--- config.mk ---
export PLATFORM = ihp-sg13g2
export DESIGN_NAME = feature_frame_loader
export DESIGN_NICKNAME = d
export VERILOG_FILES = /design/src/rtl/feature_frame_loader.sv
export SDC_FILE = /design/constraint.sdc
export NUM_CORES = 1
export LEC_CHECK = 0
export ABC_CLOCK_PERIOD_IN_PS = 1400
export BUFFER_PORTS_ARGS = -buffer_cell sg13g2_buf_4
export CAP_MARGIN = 40
export CORE_MARGIN = 20
export CORE_UTILIZATION = 60
export CTS_BUF_LIST = sg13g2_buf_4 sg13g2_buf_8
export DETAILED_ROUTE_END_ITERATION = 12
export GPL_TIMING_DRIVEN = 0
export PLACE_DENSITY = 0.89
export SETUP_SLACK_MARGIN = 0.2
export SLEW_MARGIN = 25
export SYNTH_ARGS = -nofsm -noshare
export SYNTH_HDL_FRONTEND = slang
export SYNTH_SLANG_ARGS = --single-unit
--- constraint.sdc ---
create_clock -name clk -period 1.4 [get_ports clk]
set_input_delay 0.28 -clock clk [delete_from_list [all_inputs] [get_ports clk]]
set_output_delay 0.28 -clock clk [all_outputs]
set_load 0.005 [all_outputs]
--- src/rtl/feature_frame_loader.sv ---
`default_nettype none
// ============================================================================
// feature_frame_loader : packs a feature stream into a frame for the classifier,
// holds it while the classifier settles, then returns the sampled class.
// Rev 1.0
// ============================================================================
module feature_frame_loader #(
    parameter int NUM_A         = 8,
    parameter int WIDTH_A       = 4,
    parameter int OUTWIDTH      = 2,
    parameter int SETTLE_CYCLES = 2
) (
    input  logic                       clk,
    input  logic                       rst,
    input  logic                       feat_valid,
    input  logic [WIDTH_A-1:0]         feat_data,
    input  logic                       feat_last,
    output logic                       feat_ready,
    output logic [NUM_A*WIDTH_A-1:0]   inp,
    input  logic [OUTWIDTH-1:0]        cls_out,
    output logic                       res_valid,
    output logic [OUTWIDTH-1:0]        res_data,
    input  logic                       res_ready,
    output logic                       err
);

    localparam int IDX_W = $clog2(NUM_A);
    localparam int CNT_W = (SETTLE_CYCLES > 1) ? $clog2(SETTLE_CYCLES) : 1;

    localparam logic [IDX_W-1:0] c_LAST_IDX   = IDX_W'(NUM_A - 1);
    localparam logic [CNT_W-1:0] c_SETTLE_END = CNT_W'(SETTLE_CYCLES - 1);

    localparam logic [1:0] c_ST_LOAD   = 2'd0;
    localparam logic [1:0] c_ST_SETTLE = 2'd1;
    localparam logic [1:0] c_ST_RESULT = 2'd2;

    logic [1:0]               r_state;
    logic [IDX_W-1:0]         r_idx;
    logic [CNT_W-1:0]         r_cnt;
    logic [NUM_A*WIDTH_A-1:0] r_inp;
    logic                     r_res_valid;
    logic [OUTWIDTH-1:0]      r_res_data;
    logic                     r_err;
    logic                     w_accept;

    // Ready is gated by rst so no beat can be taken during the reset cycle.
    assign feat_ready = (r_state == c_ST_LOAD) && !rst;
    assign w_accept   = feat_valid && feat_ready;

    always_ff @(posedge clk) begin
        if (rst) begin
            r_state     <= c_ST_LOAD;
            r_idx       <= '0;
            r_cnt       <= '0;
            r_inp       <= '0;
            r_res_valid <= 1'b0;
            r_res_data  <= '0;
            r_err       <= 1'b0;
        end else begin
            case (r_state)
                c_ST_LOAD: begin
                    if (w_accept) begin
                        r_inp[int'(r_idx)*WIDTH_A +: WIDTH_A] <= feat_data;
                        if (r_idx == c_LAST_IDX) begin
                            r_state <= c_ST_SETTLE;
                            r_cnt   <= '0;
                            r_idx   <= '0;
                            if (!feat_last) begin
                                r_err <= 1'b1;
                            end
                        end else if (feat_last) begin
                            // Early last: drop the partial frame and restart.
                            r_err <= 1'b1;
                            r_idx <= '0;
                        end else begin
                            r_idx <= r_idx + 1'b1;
                        end
                    end
                end
                c_ST_SETTLE: begin
                    r_cnt <= r_cnt + 1'b1;
                    if (r_cnt == c_SETTLE_END) begin
                        r_res_data  <= cls_out;
                        r_res_valid <= 1'b1;
                        r_state     <= c_ST_RESULT;
                    end
                end
                c_ST_RESULT: begin
                    if (r_res_valid && res_ready) begin
                        r_res_valid <= 1'b0;
                        r_state     <= c_ST_LOAD;
                    end
                end
                default: begin
                    r_state <= c_ST_LOAD;
                end
            endcase
        end
    end

    assign inp       = r_inp;
    assign res_valid = r_res_valid;
    assign res_data  = r_res_data;
    assign err       = r_err;

endmodule
`default_nettype wire

# [After elaboration in Yosys (flattened, before gate mapping)]
# Index checks and enable logic that the tools add are counted.
[totals] inputBits=11 out_inout_bits=37 register_bits=42
[op_classes] reduce_logical=14 n_addsub=3 mux=17 shift=2 eq_ne=8
[op_table] operator="negation 5 -> 33 bit" n=1
[op_table] operator="variable shift 4 x 33 -> 32 bit (first input constant)" n=1
[op_table] operator="indexed part select 4 x 33 -> 32 bit" n=1
[op_table] operator="bitwise mux 32 bit" n=1
[op_table] operator="two-way mux 2 bit" n=4
[op_table] operator="inequality test 2 bit (second input constant)" n=4
[op_table] operator="AND reduction 4 bit" n=2
[op_table] operator="two-way mux 1 bit" n=7
[op_table] operator="two-way mux 3 bit" n=2
[op_table] operator="case mux 2 bit (3 select lines)" n=1
[op_table] operator="AND reduction 3 bit" n=2
[op_table] operator="nonzero test 2 bit" n=3
[op_table] operator="case mux 1 bit (2 select lines)" n=2
[op_table] operator="AND reduction 2 bit" n=2
[op_table] operator="adder 3 x 1 -> 3 bit (second input constant)" n=1
[op_table] operator="equality test 3 bit (second input constant)" n=1
[op_table] operator="logical AND 1 bit" n=3
[op_table] operator="equality test 2 x 1 -> 1 bit (second input constant)" n=1
[op_table] operator="equality test 2 bit (second input constant)" n=1
[op_table] operator="zero test 2 bit" n=1
[op_table] operator="inequality test 2 x 1 -> 1 bit (second input constant)" n=1
[op_table] operator="adder 1 bit (second input constant)" n=1
[op_table] operator="zero test 1 bit" n=1

# [Longest topological paths before layout]
# Gate-level depths: netlist of run 1.
[depth] ltp_word=5 ltp_mapped=4 mapped_depth_nobuf=3

# [Worst setup path before layout of run 1]
# Ideal clock, no wire load.
[synth_path] kind="input -> register" start="in feat_valid" end="reg r_inp[0], in the netlist inp[0]" stages=4 required_time_ns=1.282 t_arrival_ns=0.899 setup_slack_ns=0.383 cell_sequence="nor2b_2 buf_8 nand4_1 mux2_1"
[synth_between] elab_chain_cells=2
[synth_rtl] element="from (decl)" line="15" rtl="input logic feat_valid,"
[synth_rtl] element="logical AND 1 bit" line="48" rtl="assign w_accept = feat_valid && feat_ready;"
[synth_rtl] element="AND reduction 2 bit (no line)"
[synth_rtl] element="to (signal, indexed assignment)" line="63" rtl="r_inp[int'(r_idx)*WIDTH_A +: WIDTH_A] <= feat_data;"
[synth_rtl] element="to (decl)" line="40" rtl="logic [NUM_A*WIDTH_A-1:0] r_inp;"
# Every way passes these cells.
# A chain may end at the register's enable or synchronous reset.

# [Worst setup path after layout of run 1]
[layout_path] start="reg r_idx[0]" end="reg r_inp[16], in the netlist inp[16]"
[layout_between] elab_chain_cells=3
[layout_rtl] element="from (decl)" line="38" rtl="logic [IDX_W-1:0] r_idx;"
[layout_rtl] element="from (signal assigned)" line="76" rtl="r_idx <= r_idx + 1'b1;"
[layout_rtl] element="negation 5 -> 33 bit (*)" line="63"
[layout_rtl] element="indexed part select 4 x 33 -> 32 bit or variable shift 4 x 33 -> 32 bit (tied branches)" line="63"
[layout_rtl] element="bitwise mux 32 bit (*)" line="63"
# Mark *: on every way between the ends. The rest lies on a longest branch, timed or not.

==> metrics, run 1 <==
status=completed; Synth Register Bits=42; initial antenna violation count=0; ant diodes=0; Top FF cell, synth=dfrbpq_1; Bufs on Longest Clock Path=2; Tmin final=1130 ps; cell area after synthesis=3650 sq um; Setup-failing EPs final=0; max-fanout violation count=0; Metal3 wire length=3.09 mm; Final Skew=5.06 ps; area of the multi-input gates=1480 sq um; RR Startpoint=r_idx[0]; CTS Buf Count=9; DRC errors left=0; CP peak stage delay=350 ps; I/O pin count=48; Metal4 Wirelength=160 um; later-pin clock latency in the skew report=230 ps; critical path, cell by cell=buf_1 > nor2_1 > nand4_1 > mux2_1; top-count cell post-synth=nor2b_1; IO Port Bufs=47; vias per inst=5.36; gpl congestion=0.510; initial core utilization=0.653; vias in the first global route=1700; die area=13900 sq um; final hold viol count=0; Slowest-stage cell, CP=nand4_1; most frequent cells after synthesis=44 x nor2b_1, 42 x dfrbpq_1, 35 x mux2_1; Critical Path AT=1230 ps; largest net degree at the start of global routing=9; syn avg cell area=20.4 sq um; fin crit share=0.808; Slew HR=0.854; number of max-cap violations=0; Routed WL per cell=24.9 um; synth top area cells=dfrbpq_1 56%, mux2_1 17%, nor2b_1 11%, nand4_1 2.4%, buf_1 1.4%; Hold Startpoint=feat_last; die height=118 um; fin util=0.882; hold path cells=3; DR iter-0 viols=102; area leader, netlist=dfrbpq_1; Setup WS pre-CTS=-10.5 ps; Metal2 WL=4.08 mm; gr usage total=0.0773; first-pass GRT wire length=11.6 mm; synth unique cells=26; fillcell total=188; DRT Pass-1 Iters=4; worst min path class=input pin to register; kind of start point of the critical path=register; cells after synthesis=179; critical path class=register to register; flop-to-flop setup slack=270 ps; Pwr Total=0.00231 W; critical path required time=1500 ps; Power Density=470 nW/um^2; clock root cell=buf_4; Register Area=2060 sq um; share of cells above drive strength 1=0.231; core area=5580 sq um; worst-margin pin slew=365 ps; num tapcells=0; CP Max Fanout=8; number of synthesis warnings=1; TritonCTS clock tree=built; WHS Endpoint=err; clock slew at reported path FFs=50 ps; Routed Antenna Nets=0; Worst VDD drop=2.73 mV; FF-to-FF End=inp[16]; grt ovf=0; H-tree levels=3; filler-free cell count of the finished design=295; Yosys top cell area share=0.564; sequential area share after synthesis=0.564; post-DP HPWL=5.54 mm; Leak Pwr=79.0 nW; RSZ-0062 raised after global routing=yes; clk sinks=42; Nets=302; Buf+Inv Stages, Crit Path=1; FMAX=884 MHz; delay-heaviest family, CP=simple AND/OR/NAND/NOR gates; setup TNS=0 ps; die outline width=118 um; worst setup margin=269 ps; Routed WL=7.33 mm; placed insts=275; Slew Viols, Final=0; R2R depth=4; vias=1582; synth-to-layout area growth=35.1%; row count=19; nature of the critical path endpoint=register; # hold bufs at CTS=0
worst register-to-register path: stages (launching register included):
cell and delay, ps:
dfrbpq_1 180, buf_1 130, nor2_1 110, nand4_1 350, mux2_1 230
metal layers:
metal | GRT usage | vias up | part of all wire
Metal5 | 0 | - | 0
Metal4 | 0.000683 | 0 | 0.022
Metal3 | 0.117 | 42 | 0.42
Metal2 | 0.203 | 709 | 0.56
Metal1 | - | 831 | -
flip-flops by register name, summed over array words and instances, names as in the netlist:
name	cells
r_cnt	1
res_valid	1
res_data	2
r_state	2
err	1
r_idx	3
inp	32
worst max path at each step:
stage                     startpoint    endpoint  slack [ps]  cells after the start
after floorplan           feat_valid      inp[0]         380                      4
after global placement    feat_valid      inp[6]         170                      5
after detailed placement  feat_valid      inp[5]         -10                      6
after CTS                 r_state[1]  feat_ready         230                      4
after global routing        r_idx[0]      inp[5]         200                      5
final                       r_idx[0]     inp[16]         270                      4
layout by cell type (no fill, tap or decap), drive strengths merged:
master  netlist  layout
inv           4      10
tiehi         1      42
nand3         3       3
a21oi         4       4
o21ai         3       3
nor2          5       5
nor2b        45      45
and3          1       1
nor3          3       3
a221oi        1       1
or4           1       1
nand4         8       8
mux2         35      35
a22oi         1       1
buf           8      77
and2          1       1
dfrbpq       42      42
or2           1       1
nand2         5       5
nand2b        3       3
a21o          1       1
nand3b        3       3
per-stage QoR:
stage	hold WS (ps)	instance area [sq um]
CTS	242	4920
global route	238	4920
global placement	314	4620
floorplan	299	3940
finish	245	4920
detailed placement	315	4680
report_power, final:
group	switching [W]	internal, W	total, W
clock	0.000277	0.000249	0.000526
combinational	0.0000722	0.0000660	0.000138
sequential	0.00000687	0.00164	0.00165
total	0.000356	0.00196	0.00231
logic make-up (layout without fill, tap and decap cells):
group           Yosys count  in the layout  share of synthesized area
compound gates           10             10                     0.0279
buf+inv                  12             87                     0.0264
flops                    42             42                      0.564
mux                      35             35                      0.174
other cells               1             42                    0.00199
simple gates             79             79                      0.205
final cells by class:
cell class | count | share of cell area
plain buffers | 8 | 0.0155
repair buffers | 60 | 0.165
flip-flops and latches | 42 | 0.418
inverters | 4 | 0.00442
tie cells | 42 | 0.0619
clock inverters | 6 | 0.00663
multi-input cells | 124 | 0.301
clock buffers | 9 | 0.0265
repair_timing:
action / 4_1_cts / 5_1_grt
pin swaps: 5 / 1
resized for setup: 1 / 2
gates cloned: 0 / 0
setup buffers: 5 / 0
endpoints found under the setup margin: 21 / 10
(Power assumes the default switching activity.)
==> run 2, diff against run 1 <==
ABC_CLOCK_PERIOD_IN_PS = 1000   (was 1400)
CORE_UTILIZATION = 50   (was 60)
PLACE_DENSITY = 0.79   (was 0.89)
clock period = 1 ns   (was 1.4 ns; I/O delays follow)
==> run 2 against run 1 <==
Critical path depth is the same. Register-to-register slack got worse by 260 ps. Flip-flop and latch count did not move. Largest cell class unchanged.
==> metrics, run 2 (synthesized netlist as in run 1, its figures left out) <==
CTS Buf Count=9; TritonCTS clock tree=built; Bufs on Longest Clock Path=2; vias per inst=5.19; die height=125 um; synth-to-layout area growth=47.5%; Routed WL per cell=23.7 um; I/O pin count=48; core area=6740 sq um; fin crit share=0.987; Hold Startpoint=feat_last; DR iter-0 viols=62; CP peak stage delay=220 ps; Power Density=614 nW/um^2; critical path required time=1110 ps; Routed WL=7.79 mm; Slew Viols, Final=0; share of cells above drive strength 1=0.308; most common cell after layout, fill and taps aside=buf_4; critical path, cell by cell=buf_8 > nand3b_1 > nor3_2 > mux2_1; IO Port Bufs=47; initial core utilization=0.540; num tapcells=0; grt ovf=0; clock slew at reported path FFs=50 ps; worst-margin pin slew=203 ps; Critical Path AT=1100 ps; clk sinks=42; placed insts=275; vias=1702; FMAX=1010 MHz; Final Skew=7.67 ps; RR Startpoint=r_idx[0]; Post-Place Cell Area=4700 sq um; number of max-cap violations=0; R2R depth=4; die area=15700 sq um; Leak Pwr=129 nW; RSZ-0062 raised after global routing=yes; Tmin final=987 ps; most frequent cells in the layout=63 x buf_4, 42 x tiehi, 41 x nor2b_1; gpl congestion=0.494; die outline width=125 um; DRT Pass-1 Iters=4; setup TNS=0 ps; filler-free cell count of the finished design=328; hold path cells=3; kind of start point of the critical path=register; post-DP HPWL=5.29 mm; first-pass GRT wire length=11.6 mm; flop-to-flop setup slack=10 ps; Slowest-stage cell, CP=nor3_2; gr usage total=0.0686; status=completed; FF-to-FF End=inp[14]; vias in the first global route=1793; DRC errors left=0; H-tree levels=3; CP Max Fanout=7; max reg flops=32; Nets=334; critical path class=register to register; Routed Antenna Nets=0; worst min path class=input pin to register; WHS Endpoint=err; row count=21; nature of the critical path endpoint=register; max-fanout violation count=0; largest net degree at the start of global routing=9; Worst VDD drop=5.47 mV; final design area excluding fillers=5380 sq um; Setup-failing EPs final=0; later-pin clock latency in the skew report=230 ps; Slew HR=0.919; initial antenna violation count=0; clock root cell=buf_4; final hold viol count=0; ant diodes=0
==> run 2: cell count changes in the layout (fill, tap and decap cells not counted), sizes merged <==
cell / previous run / this run
inv: 10 / 11
buf: 77 / 109
==> run 2: worst max path at each step <==
stage,startpoint,end,slack (ps),cells past startpoint
after floorplan,feat_valid,inp[20],60,4
after global placement,feat_valid,inp[7],-150,5
after detailed placement,feat_valid,inp[7],-330,6
after CTS,r_state[1],feat_ready,30,4
after global routing,r_state[1],feat_ready,-7,4
final,r_idx[0],inp[14],10,4
==> run 2: power by group <==
part / internal (W) / total, W / switching [W]
clock: 0.000352 / 0.000752 / 0.000400
combinational: 0.000130 / 0.000243 / 0.000113
sequential: 0.00230 / 0.00231 / 0.0000104
==> run 2: metrics by stage <==
stage                     worst slack (ps)  power (W)  utilization  hold WS, ps
after CTS                             29.4    0.00330        0.784          161
after global routing                 -7.44    0.00340        0.797          159
after floorplan                       62.5    0.00243            -          299
after detailed placement              -332    0.00252        0.696          321
after global placement                -148    0.00251        0.688          315
final                                 12.9    0.00330        0.797          168
==> run 2: per-layer routing <==
metal | global-route usage | vias up | wire length (um) | share of wire
Metal1 | - | 903 | - | -
Metal2 | 0.178 | 761 | 4360 | 0.56
Metal3 | 0.106 | 33 | 3290 | 0.42
Metal4 | 0 | 5 | 113 | 0.015
Metal5 | 0 | - | 30 | 0.0039
==> run 2: worst max-delay path, delay by kind of cell, from the launching register on <==
family | cells | cell delay (ps)
mux | 1 | 220
simple gates | 2 | 360
flops | 1 | 210
buf+inv | 1 | 80
==> run 2: repair_timing <==
| item | CTS | global route |
|---|---|---|
| setup buffers | 33 | 4 |
| pin swaps | 13 | 9 |
| gates resized for setup | 25 | 12 |
| hold buffers | 0 | 0 |
| setup endpoints to repair | 43 | 43 |
==> run 2: final cells by class <==
| class | instances | area [sq um] |
|---|---|---|
| tie | 42 | 305 |
| multi-input combinational | 124 | 1520 |
| clock inverter | 7 | 38.1 |
| inverter | 4 | 21.8 |
| clock buffer | 9 | 131 |
| sequential | 42 | 2070 |
| buffer | 8 | 98.0 |
| timing repair buffer | 92 | 1190 |
| fill | 273 | 1370 |
==> run 3, diff against run 2 <==
CORE_ASPECT_RATIO = 0.8   (was not set)
==> run 3 against run 2 <==
First-iteration DRC count increased by 55%. Worst hold slack worse by 1.6 ps. Global-route usage up 0.37 points. Largest power group unchanged. Fmax down 0.64%. Final cell count decreased by 0.61%. Core utilization decreased by 0.077 points.
==> metrics, run 3 (synthesized netlist as in run 1, its figures left out) <==
later-pin clock latency in the skew report=230 ps; area of the multi-input gates=1510 sq um; largest net degree at the start of global routing=9; Bufs on Longest Clock Path=2; final hold viol count=0; critical path class=register to register; worst min path class=input pin to register; Routed Antenna Nets=0; kind of start point of the critical path=register; synth-to-layout area growth=49.2%; CTS Buf Count=9; vias in the first global route=1764; die height=116 um; Routed WL per cell=25.5 um; filler-free cell count of the finished design=326; worst-margin pin slew=199 ps; most common cell after layout, fill and taps aside=buf_4; I/O pin count=48; ant diodes=0; status=completed; DRT Pass-1 Iters=4; Routed WL=8.32 mm; gpl congestion=0.477; vias per inst=5.32; Worst VDD drop=3.90 mV; max reg flops=32; gr usage total=0.0723; DRC errors left=0; IO Port Bufs=47; RSZ-0062 raised after global routing=yes; clock root cell=buf_4; nature of the critical path endpoint=register; DR iter-0 viols=96; Critical Path AT=1080 ps; CP Max Fanout=6; vias=1735; Register Area=2070 sq um; initial antenna violation count=0; final design area excluding fillers=5440 sq um; worst setup margin=6.52 ps; fillcell total=256; die outline width=135 um; Final Skew=8.28 ps; Power Density=608 nW/um^2; num tapcells=0; grt ovf=0; Slew HR=0.921; H-tree levels=3; max-fanout violation count=0; post-DP HPWL=5.51 mm; fin crit share=0.993; clk sinks=42; Nets=332; core area=6830 sq um; Leak Pwr=136 nW; critical path required time=1090 ps; most frequent cells in the layout=64 x buf_4, 42 x tiehi, 41 x nor2b_1; first-pass GRT wire length=12.4 mm; Slew Viols, Final=0; number of max-cap violations=0; initial core utilization=0.534; row count=19; Setup-failing EPs final=0; share of cells above drive strength 1=0.307; FMAX=1010 MHz; # hold bufs at CTS=0; Setup WS pre-CTS=-330 ps; setup TNS=0 ps; die area=15800 sq um; Post-Place Cell Area=4700 sq um; Tmin final=993 ps; clock slew at reported path FFs=40 ps; placed insts=275; TritonCTS clock tree=built
-- run 3: cell types whose count changed in the layout (fill, tap and decap cells not counted), sizes merged --
cell / delta
buf: -2
-- run 3: area by class of cell --
cell class	instances	share of cell area
sequential	42	0.380
multi-input combinational	124	0.277
timing repair buffer	90	0.233
tie	42	0.0561
clock buffer	9	0.0240
buffer	8	0.0184
clock inverter	7	0.00701
inverter	4	0.00400
-- run 3: worst max-delay path, stage by stage, from the launching register on --
cell	delay (ps)
dfrbpq_2	200
nor2b_2	80
buf_8	100
buf_16	70
buf_1	110
buf_16	100
nand2_2	50
a221oi_1	140
-- run 3: worst paths after layout --
check,endpoint,slack [ps],cells past startpoint,from
max,err,7,7,r_state[0]
min,err,170,3,feat_last
max reg2reg,err,7,7,r_state[0]
min reg2reg,res_valid,340,2,res_valid
-- run 3: report_power, final --
group,total [W],switching [W],internal [W]
registers,0.00231,0.0000113,0.00230
clock network,0.000737,0.000385,0.000352
logic,0.000259,0.000118,0.000141
-- run 3: metal layers --
layer	vias to the layer above	wire (um)	track usage
Metal3	58	3570	0.107
Metal1	897	-	-
Metal4	0	362	0
Metal5	-	0	0
Metal2	780	4390	0.191
-- run 3: per-stage QoR --
step	power (W)	hold WS, ps	utilization
6_report	0.00331	166	0.797
5_1_grt	0.00341	146	0.797
4_1_cts	0.00329	162	0.777
3_5_place_dp	0.00252	326	0.688
3_3_place_gp	0.00251	318	0.679
2_1_floorplan	0.00243	299	-
-- run 3: repair_timing --
| action | in CTS | in global routing |
|---|---|---|
| gates resized for setup | 28 | 12 |
| endpoints found under the setup margin | 43 | 45 |
| endpoints found under the hold margin | 0 | 0 |
| setup buffers | 29 | 6 |
| pin swaps | 15 | 10 |
